==> src/rtl/thr_scan_if.sv <==
// UART-side handshake bundle for the threshold-scan controller.
// Ports: rx_byte/rx_dv (gate length strobe), tx_done (byte sent),
//   tx_dv/tx_byte (byte launch). master = UART/host side, slave = controller.
interface thr_scan_if;
   logic [7:0] rx_byte;
   logic       rx_dv;
   logic       tx_done;
   logic       tx_dv;
   logic [7:0] tx_byte;

   modport master (
      output rx_byte, rx_dv, tx_done,
      input  tx_dv, tx_byte
   );

   modport slave (
      input  rx_byte, rx_dv, tx_done,
      output tx_dv, tx_byte
   );
endinterface

==> src/rtl/thr_scan_ctrl.sv <==
// Multi-channel threshold-scan controller: counts discriminator edges for
// a host-set gate, then streams A5 | counts | ovf | xor-checksum over UART.
// Ports: clk, rst (sync, active-low), bus (thr_scan_if.slave),
//   thr_in[N_CH] async inputs, busy (not IDLE), ovf[N_CH] sticky saturation.
module thr_scan_ctrl #(
   parameter int N_CH     = 4,
   parameter int CNT_W    = 32,
   parameter int TICK_DIV = 50000
) (
   input  logic            clk,
   input  logic            rst,
   thr_scan_if.slave       bus,
   input  logic [N_CH-1:0] thr_in,
   output logic            busy,
   output logic [N_CH-1:0] ovf
);
   localparam int BPC  = CNT_W / 8;
   localparam int NB   = N_CH * BPC;
   localparam int LAST = NB + 2;
   localparam int IW   = $clog2(LAST + 1);
   localparam int PW   = $clog2(TICK_DIV + 1);

   typedef enum logic [2:0] {
      IDLE, ARM, GATE, LATCH, SEND_REQ, SEND_WAIT
   } state_t;

   state_t            state, nxt;
   logic [7:0]        gate_len;
   logic [PW-1:0]     pre;
   logic [7:0]        tick;
   logic [N_CH-1:0]   s1, s2, s3;
   logic [N_CH-1:0]   rise;
   logic [CNT_W-1:0]  cnt [N_CH];
   logic [CNT_W-1:0]  shd [N_CH];
   logic [IW-1:0]     idx;
   logic [7:0]        csum;
   logic [7:0]        fbyte;
   logic              pre_wrap;

   assign rise     = s2 & ~s3;
   assign pre_wrap = (pre == PW'(TICK_DIV - 1));

   always_ff @(posedge clk) begin
      if (!rst) state <= IDLE;
      else      state <= nxt;
   end

   // Leaving on the wrap that makes tick reach gate_len gives exactly
   // gate_len * TICK_DIV cycles in GATE.
   always_comb begin
      nxt = state;
      unique case (state)
         IDLE:      if (bus.rx_dv && bus.rx_byte != 8'h00) nxt = ARM;
         ARM:       nxt = GATE;
         GATE:      if (pre_wrap && tick == gate_len - 8'd1) nxt = LATCH;
         LATCH:     nxt = SEND_REQ;
         SEND_REQ:  nxt = SEND_WAIT;
         SEND_WAIT: if (bus.tx_done)
                       nxt = (idx == IW'(LAST)) ? IDLE : SEND_REQ;
         default:   nxt = IDLE;
      endcase
   end

   always_comb begin
      bus.tx_dv   = (state == SEND_REQ);
      bus.tx_byte = (state == SEND_REQ || state == SEND_WAIT) ? fbyte : 8'h00;
      busy        = (state != IDLE);
   end

   always_comb begin
      fbyte = 8'hA5;
      if (idx == IW'(LAST))
         fbyte = csum;
      else if (idx == IW'(NB + 1))
         fbyte = 8'(ovf);
      for (int ch = 0; ch < N_CH; ch++) begin
         for (int j = 0; j < BPC; j++) begin
            if (idx == IW'(1 + ch * BPC + j))
               fbyte = shd[ch][CNT_W - 1 - 8 * j -: 8];
         end
      end
   end

   // Synchroniser runs in every state so a level already high at ARM
   // does not look like a fresh edge once GATE opens.
   always_ff @(posedge clk) begin
      if (!rst) begin
         s1 <= '0;
         s2 <= '0;
         s3 <= '0;
      end else begin
         s1 <= thr_in;
         s2 <= s1;
         s3 <= s2;
      end
   end

   always_ff @(posedge clk) begin
      if (!rst) begin
         gate_len <= 8'h00;
         pre      <= '0;
         tick     <= 8'h00;
         ovf      <= '0;
         idx      <= '0;
         csum     <= 8'h00;
         for (int i = 0; i < N_CH; i++) begin
            cnt[i] <= '0;
            shd[i] <= '0;
         end
      end else begin
         if (state == IDLE && nxt == ARM)
            gate_len <= bus.rx_byte;
         if (state == ARM) begin
            pre  <= '0;
            tick <= 8'h00;
            ovf  <= '0;
            for (int i = 0; i < N_CH; i++)
               cnt[i] <= '0;
         end
         if (state == GATE) begin
            pre <= pre_wrap ? '0 : pre + PW'(1);
            if (pre_wrap)
               tick <= tick + 8'd1;
            for (int i = 0; i < N_CH; i++) begin
               if (rise[i]) begin
                  if (&cnt[i]) ovf[i] <= 1'b1;
                  else         cnt[i] <= cnt[i] + CNT_W'(1);
               end
            end
         end
         if (state == LATCH) begin
            idx  <= '0;
            csum <= 8'h00;
            for (int i = 0; i < N_CH; i++)
               shd[i] <= cnt[i];
         end
         // Checksum covers count bytes and the ovf byte, not the header.
         if (state == SEND_REQ && idx != '0 && idx != IW'(LAST))
            csum <= csum ^ fbyte;
         if (state == SEND_WAIT && bus.tx_done && idx != IW'(LAST))
            idx <= idx + IW'(1);
      end
   end
endmodule

==> src/flat_wrapper.sv <==
// flat-port wrapper written by rule: the top's interface ports become plain ports
module thr_scan_ctrl_flat 
#(
   parameter int N_CH     = 4,
   parameter int CNT_W    = 32,
   parameter int TICK_DIV = 50000
)
  (clk, rst, thr_in, busy, ovf, bus_rx_byte, bus_rx_dv, bus_tx_done, bus_tx_dv, bus_tx_byte);
  thr_scan_if bus_i ();
  input  logic clk;
  input  logic rst;
  input  logic [N_CH-1:0] thr_in;
  output logic busy;
  output logic [N_CH-1:0] ovf;
  input wire logic [$bits(bus_i.rx_byte)-1:0] bus_rx_byte;
  input wire logic [$bits(bus_i.rx_dv)-1:0] bus_rx_dv;
  input wire logic [$bits(bus_i.tx_done)-1:0] bus_tx_done;
  output wire logic [$bits(bus_i.tx_dv)-1:0] bus_tx_dv;
  output wire logic [$bits(bus_i.tx_byte)-1:0] bus_tx_byte;
  assign bus_i.rx_byte = bus_rx_byte;
  assign bus_i.rx_dv = bus_rx_dv;
  assign bus_i.tx_done = bus_tx_done;
  assign bus_tx_dv = bus_i.tx_dv;
  assign bus_tx_byte = bus_i.tx_byte;
  thr_scan_ctrl #(.N_CH(N_CH), .CNT_W(CNT_W), .TICK_DIV(TICK_DIV)) u_core (.clk(clk), .rst(rst), .bus(bus_i), .thr_in(thr_in), .busy(busy), .ovf(ovf));
endmodule
==> config.mk <==
export PLATFORM = asap7
export DESIGN_NAME = thr_scan_ctrl_flat
export DESIGN_NICKNAME = d
export VERILOG_FILES = /design/src/rtl/thr_scan_if.sv /design/src/rtl/thr_scan_ctrl.sv /design/src/flat_wrapper.sv
export SDC_FILE = /design/constraint.sdc
export NUM_CORES = 1
export LEC_CHECK = 0
export CORE_UTILIZATION = 25
export CORNER = TC
export DETAILED_ROUTE_END_ITERATION = 7
export DONT_BUFFER_PORTS = 1
export GPL_TIMING_DRIVEN = 0
export HOLD_SLACK_MARGIN = 3.0
export SLEW_MARGIN = 20
export SYNTH_ARGS = -nofsm -noshare
export SYNTH_HDL_FRONTEND = slang
export SYNTH_SLANG_ARGS = --single-unit
==> constraint.sdc <==
# times in ps, capacitances in fF
create_clock -name clk -period 428 [get_ports clk]
set_input_delay 42.8 -clock clk [delete_from_list [all_inputs] [get_ports clk]]
set_output_delay 42.8 -clock clk [all_outputs]
set_load 1 [all_outputs]
### Yosys cells after proc, flatten, opt, wreduce, memory -nomap -nowiden

Memory sizes are Yosys's and may differ from the RTL's.
Cells that the tools add are included.

* $add $sub $neg: 8
* eq/ne operators: 27
* muxes and demuxes: 83
* bitwise operators: 15
* reduce and logical (&&, ||, !) cells: 19

Operators by type and width (number)
* $mux W32: 12
* $mux W8: 24
* $add A32 B1 Y32 const B: 4
* $reduce_and A32 Y1: 4
* $mux W16: 3
* $eq A5 B4 Y1 const B: 8
* $mux W1: 35
* $eq A5 B3 Y1 const B: 4
* $pmux W3 S6: 1
* $add A16 B1 Y16 const B: 1
* $eq A16 B16 Y1 const B: 1
* $eq A5 B5 Y1 const B: 3
* $mux W3: 4
* $or A1 B1 Y1: 12
* $eq A5 B2 Y1 const B: 2
* $mux W5: 2
* $add A8 B1 Y8 const B: 1
* $eq A8 B8 Y1: 1
* $mux W4: 2
* $reduce_bool A8 Y1: 1
* $sub A8 B1 Y8 const B: 1
* $xor A8 B8 Y8: 1
* $logic_and A1 B1 Y1: 7
* $eq A3 B1 Y1 const B: 2
* 12 further kinds: 16

* bits in registers: 64
* memory bits (writable): 256
* bits of input ports: 16
* output and inout port bits: 14
* memories: 2

Memory list
* u_core.cnt: words 4, width 32, read ports 4, clocked after Yosys merged registers in 0, wr ports 4, line thr_scan_ctrl.sv:33 `logic [CNT_W-1:0] cnt [N_CH];`
* u_core.shd: words 4, width 32, read ports 4, clocked after Yosys merged registers in 0, wr ports 4, line thr_scan_ctrl.sv:34 `logic [CNT_W-1:0] shd [N_CH];`

### Longest topological paths before layout

Gate-level depths: netlist (run 1).

* word-level depth: 21
* gate-level depth with buffers: 11

### Least setup slack after synthesis (run 1)

No wires, ideal clock.

* path kind: flip-flop to flip-flop
* start point: memory u_core.cnt[3][2]
* end point: memory u_core.cnt[3][27]
* library setup time: 20.4 ps
* data arrival time: 372.6 ps
* required time: 407.6 ps
* setup slack: 34.9 ps
* stages on the path, launching flop included: 9
* buffers on the path: 1
* clock period less this slack: 393.1 ps
* cell sequence: DFFHQNx1 OR4x1 OR5x1 BUFx3 OR4x1 OR5x1 OR3x1 INVx1 AO32x1

RTL lines (line)
* from (decl): thr_scan_ctrl.sv:33

### Worst setup path in the final report (run 1)

* start point: register u_core.idx[4]
* end point: output port bus_tx_byte[7]

* longest elaborated chain between the ends: 20

Ends and longest elaborated chain
* from (decl): line thr_scan_ctrl.sv:35 `logic [IW-1:0] idx;`
* from (signal assigned): line thr_scan_ctrl.sv:141 `idx <= idx + IW'(1);`
* $eq A5 B5 Y1: line thr_scan_ctrl.sv:74 `else if (idx == IW'(NB + 1))`
* $mux W8: line thr_scan_ctrl.sv:74
* $mux W8: line thr_scan_ctrl.sv:72 `if (idx == IW'(LAST))`
* $mux W8 (15 in series): line thr_scan_ctrl.sv:78 `if (idx == IW'(1 + ch * BPC + j))`
* $mux W8 *: line thr_scan_ctrl.sv:78
* $mux W8 *: line thr_scan_ctrl.sv:66 `bus.tx_byte = (state == SEND_REQ || state == SEND_WAIT) ? fbyte : 8'h00;`
* to (decl): line flat_wrapper.sv:19 `output wire logic [$bits(bus_i.tx_byte)-1:0] bus_tx_byte;`

Every way passes the cells marked *; elsewhere a longest branch is shown, timed or not.

==> results of run 1 <==
state kept, by name, indices dropped and copies added (netlist names), 5 cells and up:
register and flops:
u_core.idx 5, u_core.shd 128, u_core.pre 16, u_core.gate_len 8
u_core.csum 8, u_core.tick 8, u_core.cnt 128
layer usage:
layer | up-vias | routed length, um | track usage [%]
M1 | 6680 | - | -
M2 | 9728 | 2310 | 15.2
M3 | 998 | 2800 | 12.7
M4 | 86 | 480 | 1.43
M5 | 6 | 81 | 0.566
M6 | 0 | 16 | 0
M7 | - | 0 | 0
layout make-up:
| class | instances | area [um2] | share of cell area [%] |
|---|---|---|---|
| plain buffers | 123 | 10.5 | 4.06 |
| flip-flops and latches | 320 | 93.3 | 35.9 |
| inverters | 185 | 8.18 | 3.15 |
| clock inverters | 5 | 0.948 | 0.365 |
| multi-input cells | 1202 | 125 | 48.2 |
| well taps | 283 | 8.25 | 3.18 |
| clock buffers | 26 | 7.32 | 2.82 |
| repair buffers | 72 | 6.04 | 2.32 |
path summary, 6_finish.rpt:
| path | cells after the start | endpoint | from |
|---|---|---|---|
| setup / recovery | 7 | bus_tx_byte[7] | u_core.idx[4]$_SDFFE_PN0P_ |
| hold / removal | 4 | u_core.gate_len[3]$_SDFFE_PN0P_ | bus_rx_dv |
| setup reg to reg | 9 | u_core.cnt[3][20]$_SDFFCE_PN0P_ | u_core.cnt[3][1]$_SDFFCE_PN0P_ |
| hold reg to reg | 1 | u_core.s2[3]$_SDFF_PN0_ | u_core.s1[3]$_SDFF_PN0_ |
kinds of logic (layout without fill, tap and decap cells):
group	Yosys count	count (layout)	synth area share, %
xor+xnor	17	17	1.16
compound gates	547	547	26.2
simple gates	638	638	25.3
buf+inv	311	411	7.54
flops	320	320	39.8
per-stage QoR:
stage / worst slack [ps] / hold slack (ps)
2_1_floorplan: 34.9 / 48.8
3_3_place_gp: 2.36 / 49.1
3_5_place_dp: -5.71 / 49.1
4_1_cts: -9.49 / 3.26
5_1_grt: -17.0 / 7.10
6_report: -8.79 / 12.9
worst reg2reg max path, stage delays in order (launching register included):
cell	delay [ps]
DFFHQNx1	72
OR4x2	64
OR5x1	49
BUFx3	28
NOR3x1	34
AO31x2	34
AND2x2	33
BUFx2	43
OR3x1	25
OA21x2	21
where the power goes:
group	switching (uW)	internal, uW
sequential	13.4	910
clock	321	370
combinational	71.9	63.5
total	406	1340
repair_timing:
item | CTS | global route
hold buffers | 40 | 2
gates cloned | 1 | 0
setup buffers | 25 | 4
pin swaps | 37 | 24
endpoints found under the hold margin | 16 | 2
resized for setup | 67 | 16
setup endpoints to repair | 21 | 31
layout by cell type (no fill, tap or decap), types with 5 or more instances in the layout:
cell type,netlist,routed
AO22x1,11,10
NOR3x1,8,8
AND2x2,46,44
XOR2x2,8,8
NOR2x1,43,41
OA211x2,157,157
OR5x1,24,24
BUFx2,112,131
XNOR2x2,9,9
AO32x1,16,16
OA22x2,5,5
AOI21x1,23,23
NAND2x1,187,185
AO21x1,123,119
AOI22x1,5,5
INVx1,185,179
AND5x1,14,12
BUFx10,0,6
BUFx3,9,38
OAI22x1,7,7
INVx2,0,6
OR3x1,99,98
AOI211x1,8,8
DFFHQNx1,320,318
AND3x1,65,60
BUFx16f,0,16
OA21x2,91,91
OR2x2,48,48
OAI21x1,77,77
OR4x1,65,63
BUFx6f,3,23
AND4x1,31,27
AO221x1,10,10
==> qor.txt, run 1 <==
num ports -> 30
synthesized instance count -> 1,833
Synth top area share -> 39.8%
crit share post-route -> 102%
fin util -> 27.8%
WP buf/inv -> 1
syn nets -> 1,849
worst path required time -> 385 ps
Remaining DRCs -> 0
TritonCTS Buffers -> 18
status -> finished, violations left
crit end category -> output pin
WL/cell -> 2.57 um
Pwr Density -> 6740 nW/um2
DP Cell Count -> 2,116
port bufs -> 0
total inserted antenna cells -> 0
Seq cells post-synth -> 320
Worst Slack Setup Final -> -8.79 ps
main area contributors after synthesis -> DFFHQNx1, OA211x2, NAND2x1, AO21x1, OA21x2
initial DRC count -> 499
Layout area overhead -> 10.6%
vias per std cell -> 7.90
count leader, synth -> DFFHQNx1
Clock Latency Late Sink -> 89 ps
async set-reset flop share out of synthesis -> 0%
Synth cell types -> 42
Max Slew Vio Count -> 0
post-synth top area cell -> DFFHQNx1
HP Class -> input port to flip-flop
total die area -> 1070 um2
CP delay by family, top -> simple AND/OR/NAND/NOR gates
via count -> 17,500
Crit Path Max Fanout -> 7
Leak -> 0.261 uW
Core ar. -> 933 um2
H-Tree Depth -> 1
Post-Syn Area -> 235 um2
sequential share of the synthesized area -> 39.8%
synth warn -> 1
CTS max path bufs -> 3
clk_skew -> 8.98 ps
area of placed instances -> 243 um2
fmax -> 2290 MHz
Tmin final -> 437 ps
Worst slew margin -> 66.8%
Fin. Hold Viols -> 0
Setup-failing EPs final -> 5
CP cell instances -> BUFx6f -> NAND3x1 -> OR3x1 -> OA22x2 -> AND5x1 -> AO31x2 -> AND3x4
Worst EP arrival -> 394 ps
post-DP HPWL -> 4.30 mm
Design Power -> 1750 uW
gpl congestion -> 0.600
main flop type after synthesis -> DFFHQNx1
Clock Sinks -> 320
RSZ-0062 raised after global routing -> yes
first-pass GRT wire length -> 8.61 mm
Clk pin slew, worst setup/hold paths -> 17 ps
die width -> 32.6 um
slowest CP cell -> DFFHQNx2
vias in the first global route -> 15,500
crit path kind -> flip-flop to output pin
fin cells -> 2,216
WL final -> 5.69 mm
Routed Antenna Nets -> 0
Avg Cell Area, Syn -> 0.128 um2
Starting Density -> 25.2%
row cnt -> 113
CP Launch Type -> flip-flop
pin count of the biggest net entering global routing -> 26
Die H -> 32.6 um
crit-path max cell delay -> 81 ps
actual slew at the worst max-slew pin -> 106 ps
Max-cap violations -> 0
global-route usage over all layers -> 6.19%
setup TNS -> -21.5 ps
Clock Root Buffer -> BUFx8
DR pass1 iterations -> 6
CTS tree -> done
failing checks -> negative setup slack
net count reported at finish -> 1,938
Filler cells -> 3,982
Commonest cells post-synth -> DFFHQNx1, NAND2x1, INVx1
share of cells above drive strength 1 -> 32.9%
design area -> 260 um2
Peak VDD IR -> 4.01 mV
grt ovf -> 0
R2R setup slack -> 11 ps
No activity file was read; power rests on OpenSTA's default activity.
==> run 2, diff against run 1 <==
CORE_UTILIZATION = 60   (was 25)
PLACE_DENSITY = 0.78   (was unset)
SKIP_LAST_GASP = 1   (was unset)
==> qor.txt, run 2 (same netlist as run 1, synthesis figures left out) <==
Remaining DRCs -> 0 (unchanged)
design area -> 260 um2 (+0.19%)
Fin. Hold Viols -> 0 (unchanged)
via count -> 18,100 (+3.5%)
global-route usage over all layers -> 13.4% (+7.2 points)
status -> finished, violations left
Peak VDD IR -> 3.05 mV (-24%)
actual slew at the worst max-slew pin -> 101 ps (-5.70 ps)
CTS max path bufs -> 3 (unchanged)
HP Class -> input port to flip-flop
failing checks -> negative setup slack
Max-cap violations -> 0 (unchanged)
Die H -> 21.8 um (-33%)
RSZ-0062 raised after global routing -> yes
total die area -> 474 um2 (-55%)
hold slack -> 9.78 ps (-3.07 ps)
Routed Antenna Nets -> 0 (unchanged)
CP Launch Type -> flip-flop
TritonCTS Buffers -> 39 (+21)
port bufs -> 0 (unchanged)
fmax -> 2240 MHz (-2.1%)
crit share post-route -> 104% (+2.2 points)
row cnt -> 72 (-36%)
CTS tree -> done
commonest non-fill, non-tap cell in the layout -> DFFHQNx1
Clock Root Buffer -> BUFx4
vias per std cell -> 8.43 (+6.8%)
Worst slew margin -> 68.5% (+1.8 points)
Worst Slack Setup Final -> -18.2 ps (-9.37 ps)
Filler cells -> 1,930 (-52%)
Starting Density -> 61.2% (+36 points)
pin count of the biggest net entering global routing -> 13 (-50%)
Worst EP arrival -> 403 ps (+9 ps)
gpl congestion -> 0.678 (+13%)
initial DRC count -> 528 (+5.8%)
Tmin final -> 446 ps (+9.37 ps)
post-DP HPWL -> 3.90 mm (-9.2%)
Max Slew Vio Count -> 0 (unchanged)
share of cells above drive strength 1 -> 34.8% (+1.9 points)
H-Tree Depth -> 2 (+1)
crit path kind -> flip-flop to output pin
Crit Path Max Fanout -> 9 (+2)
WL/cell -> 2.56 um (-0.46%)
grt ovf -> 0 (unchanged)
WL final -> 5.49 mm (-3.5%)
Clock Latency Late Sink -> 102 ps (+12 ps)
Setup-failing EPs final -> 8 (+3)
Layout area overhead -> 10.9%
most frequent cells in the layout -> DFFHQNx1, NAND2x1, INVx1, BUFx2, OA211x2
Pwr Density -> 6860 nW/um2 (+1.8%)
Clk pin slew, worst setup/hold paths -> 16 ps (about the same)
Core ar. -> 383 um2 (-59%)
largest registers -> u_core.cnt: 128 flops, u_core.shd: 128 flops, u_core.pre: 16 flops
area of placed instances -> 239 um2 (-1.7%)
first-pass GRT wire length -> 8.25 mm (-4.2%)
die width -> 21.8 um (-33%)
Clock Sinks -> 320 (unchanged)
Design Power -> 1790 uW (+2.0%)
num ports -> 30 (unchanged)
Leak -> 0.268 uW (+2.8%)
total inserted antenna cells -> 0 (unchanged)
net count reported at finish -> 1,993 (+2.8%)
vias in the first global route -> 15,600 (+0.48%)
worst path required time -> 385 ps (about the same)
crit end category -> output pin
DR pass1 iterations -> 4 (-2)
clk_skew -> 8.30 ps (-0.688 ps)
## run 2: changes by cell type in the layout (fill, tap and decap cells not counted), moves of 3 or more
cell / before / now
BUFx8: 3 / 35
BUFx16f: 16 / 0
BUFx2: 131 / 158
AND3x1: 60 / 63
BUFx4: 0 / 5
BUFx4f: 3 / 11
BUFx3: 38 / 55
BUFx10: 6 / 2
INVx2: 6 / 3
## run 2: path summary, 6_finish.rpt
path | startpoint | end | slack, ps | cells past startpoint
max | u_core.idx[2]$_SDFFE_PN0P_ | bus_tx_byte[5] | -18 | 8
max reg2reg | u_core.cnt[2][6]$_SDFFE_PP0P_ | u_core.cnt[2][24]$_SDFFE_PP0P_ | 7 | 8
min reg2reg | u_core.s1[3]$_SDFF_PN0_ | u_core.s2[3]$_SDFF_PN0_ | 48 | 1
min | bus_tx_done | u_core.idx[3]$_SDFFE_PN0P_ | 10 | 4
## run 2: per-layer routing
metal  part of all wire (%)  vias to the layer above  wire (um)  track usage, %
M1                        -                     6811          -               -
M2                       37                     9788       2020            32.4
M3                       49                     1335       2700            27.0
M4                       11                      175        623            3.50
M5                      2.5                        6        136            2.24
M6                    0.091                        2          5               0
M7                    0.091                        -          5               0
## run 2: timing repair
action	in CTS	in global routing
gates resized for setup	75	15
endpoints found under the setup margin	9	27
setup buffers	30	20
hold endpoints to repair	21	6
cloned	3	1
hold buffers	44	6
pin swaps	29	10
## run 2: area by class of cell
type                    count  area (um2)  area share, %
plain buffers             125        11.1           4.25
well taps                 144        4.20           1.61
clock inverters             1      0.0729         0.0280
repair buffers            102        8.70           3.35
inverters                 185        8.16           3.14
clock buffers              67        9.49           3.65
flip-flops and latches    320        93.3           35.9
multi-input cells        1204         125           48.1
## run 2: worst max-delay path, cell delays in order, from the launching register on
cell	delay (ps)
DFFHQNx1	65
BUFx3	32
NOR2x2	20
AND4x1	28
BUFx6f	22
AO22x1	29
OR4x1	42
OAI22x1	25
AND3x1	34
## run 2: where the power goes
part | switching (uW) | leakage, uW | internal (uW)
Sequential | 13.7 | 0.0703 | 914
Combinational | 72.5 | 0.186 | 64.4
Clock | 315 | 0.0124 | 406
## run 2: through the flow
stage / setup TNS (ps) / worst slack (ps) / std cells / utilization (%)
final: -96.3 / -18.2 / 2148 / 67.9
after global routing: -177 / -25.1 / 2148 / 67.9
after global placement: 0 / 6.94 / 1977 / 62.3
after CTS: -54.4 / -15.9 / 2122 / 67.2
after detailed placement: 0 / 3.02 / 1977 / 62.3
after floorplan: 0 / 34.9 / 1833 / -
==> run 3, diff against run 2 <==
CORE_MARGIN = 1   (was unset)
SETUP_SLACK_MARGIN = 10.0   (was unset)
==> qor.txt, run 3 (same netlist as run 1, synthesis figures left out) <==
DR pass1 iterations -> 4 (unchanged)
largest registers -> u_core.cnt: 128 flops, u_core.shd: 128 flops, u_core.pre: 16 flops
clk_skew -> 8.09 ps (-0.202 ps)
die width -> 21.8 um (unchanged)
pin count of the biggest net entering global routing -> 13 (unchanged)
CTS max path bufs -> 3 (unchanged)
RSZ-0062 raised after global routing -> yes
post-DP HPWL -> 3.90 mm (unchanged)
HP Class -> input port to flip-flop
port bufs -> 0 (unchanged)
Remaining DRCs -> 0 (unchanged)
global-route usage over all layers -> 13.4% (+0.032 points)
total inserted antenna cells -> 0 (unchanged)
Fin. Hold Viols -> 0 (unchanged)
crit end category -> output pin
via count -> 18,200 (+0.60%)
TritonCTS Buffers -> 39 (unchanged)
Filler cells -> 1,933 (+0.16%)
hold depth -> 4 (unchanged)
Peak VDD IR -> 3.05 mV (about the same)
worst path required time -> 385 ps (about the same)
Starting Density -> 61.2% (unchanged)
actual slew at the worst max-slew pin -> 102 ps (+1.15 ps)
WL final -> 5.55 mm (+1.1%)
grt ovf -> 0 (unchanged)
initial DRC count -> 527 (-0.19%)
Worst slew margin -> 68.2% (-0.36 points)
gpl congestion -> 0.678 (unchanged)
setup TNS -> -113 ps (-16.4 ps)
crit path kind -> flip-flop to output pin
num ports -> 30 (unchanged)
Clock Sinks -> 320 (unchanged)
first-pass GRT wire length -> 8.27 mm (+0.23%)
Design Power -> 1790 uW (about the same)
vias per std cell -> 8.42 (-0.19%)
design area -> 262 um2 (+0.79%)
CP Launch Type -> flip-flop
Clk pin slew, worst setup/hold paths -> 16 ps (about the same)
Setup-failing EPs final -> 8 (unchanged)
commonest non-fill, non-tap cell in the layout -> DFFHQNx1
DP Cell Count -> 1,977 (unchanged)
status -> finished, violations left
Routed Antenna Nets -> 0 (unchanged)
Die H -> 21.8 um (unchanged)
total die area -> 474 um2 (unchanged)
share of cells above drive strength 1 -> 35.7% (+0.89 points)
WL/cell -> 2.56 um (+0.35%)
fin cells -> 2,165 (+0.79%)
area of placed instances -> 239 um2 (unchanged)
Layout area overhead -> 11.7%
vias in the first global route -> 15,600 (+0.19%)
Max Slew Vio Count -> 0 (unchanged)
Leak -> 0.273 uW (+1.8%)
crit share post-route -> 104% (-0.36 points)
fmax -> 2250 MHz (+0.35%)
net count reported at finish -> 2,010 (+0.85%)
Pwr Density -> 6810 nW/um2 (-0.72%)
CTS tree -> done
Setup WS pre-CTS -> 3.02 ps (unchanged)
failing checks -> negative setup slack
H-Tree Depth -> 2 (unchanged)
most frequent cells in the layout -> DFFHQNx1, NAND2x1, INVx1, OA211x2, BUFx2
Tmin final -> 445 ps (-1.54 ps)
Crit Path Max Fanout -> 5 (-4)
Clock Root Buffer -> BUFx4
Worst Slack Setup Final -> -16.6 ps (+1.54 ps)
Core ar. -> 383 um2 (unchanged)
Max-cap violations -> 0 (unchanged)
Worst EP arrival -> 402 ps (-2 ps)
Reg2Reg Depth -> 8 (unchanged)
Clock Latency Late Sink -> 101 ps (about the same)
row cnt -> 72 (unchanged)
run 3: cell count changes in the layout (fill, tap and decap cells not counted), moves of 2 or more:
cell      delta
BUFx6f       +3
DFFHQNx2     +3
DFFHQNx1     -3
BUFx3       +15
BUFx2        -3
BUFx4f       +2
run 3: repair_timing:
action	in CTS	in global routing
gates resized for setup	80	24
endpoints found under the setup margin	39	49
setup buffers	32	35
hold endpoints to repair	21	6
hold buffers	44	6
pin swaps	33	31
cloned	3	0
run 3: layer usage:
metal  up-vias  track usage (%)  share of wire [%]  routed length, um
M2        9856             32.0                 37               2040
M6           2                0              0.090                  5
M7           -                0              0.036                  2
M3        1354             26.8                 49               2730
M5           8             2.46                2.6                144
M4         161             4.06                 11                636
M1        6845                -                  -                  -
run 3: final cells by class:
type	instances	area (um2)	area share [%]
plain buffers	126	11.2	4.26
inverters	185	8.21	3.13
multi-input cells	1204	125	47.8
well taps	144	4.20	1.60
clock inverters	1	0.0729	0.0278
repair buffers	118	10.4	3.95
flip-flops and latches	320	93.4	35.6
clock buffers	67	9.49	3.62
run 3: metrics by stage:
| stage | hold WS [ps] | util (%) |
|---|---|---|
| 3_5_place_dp | 49.0 | 62.3 |
| 2_1_floorplan | 48.8 | - |
| 3_3_place_gp | 48.9 | 62.3 |
| 4_1_cts | 3.48 | 67.2 |
| 5_1_grt | 3.01 | 68.4 |
| 6_report | 10.5 | 68.4 |
run 3: path summary, 6_finish.rpt:
kind / start / end / slack, ps
max: u_core.idx[2]$_SDFFE_PN0P_ / bus_tx_byte[0] / -17
min reg2reg: u_core.s1[3]$_SDFF_PN0_ / u_core.s2[3]$_SDFF_PN0_ / 48
min: bus_rx_byte[6] / u_core.gate_len[6]$_SDFFE_PN0P_ / 10
max reg2reg: u_core.cnt[3][2]$_SDFFCE_PN0P_ / u_core.cnt[3][26]$_SDFFCE_PN0P_ / 17
run 3: critical path, cell delays in order (launching register included):
cell      delay (ps)
DFFHQNx1          63
BUFx3             31
NOR2x2            20
BUFx3             29
AND3x1            21
OR4x1             40
OR4x1             40
OAI22x1           21
AND3x1            33
run 3: power by group:
group | switching (uW) | leakage [uW] | internal [uW]
logic | 72.7 | 0.190 | 64.8
clock network | 315 | 0.0124 | 406
registers | 13.9 | 0.0705 | 914
total | 402 | 0.273 | 1380
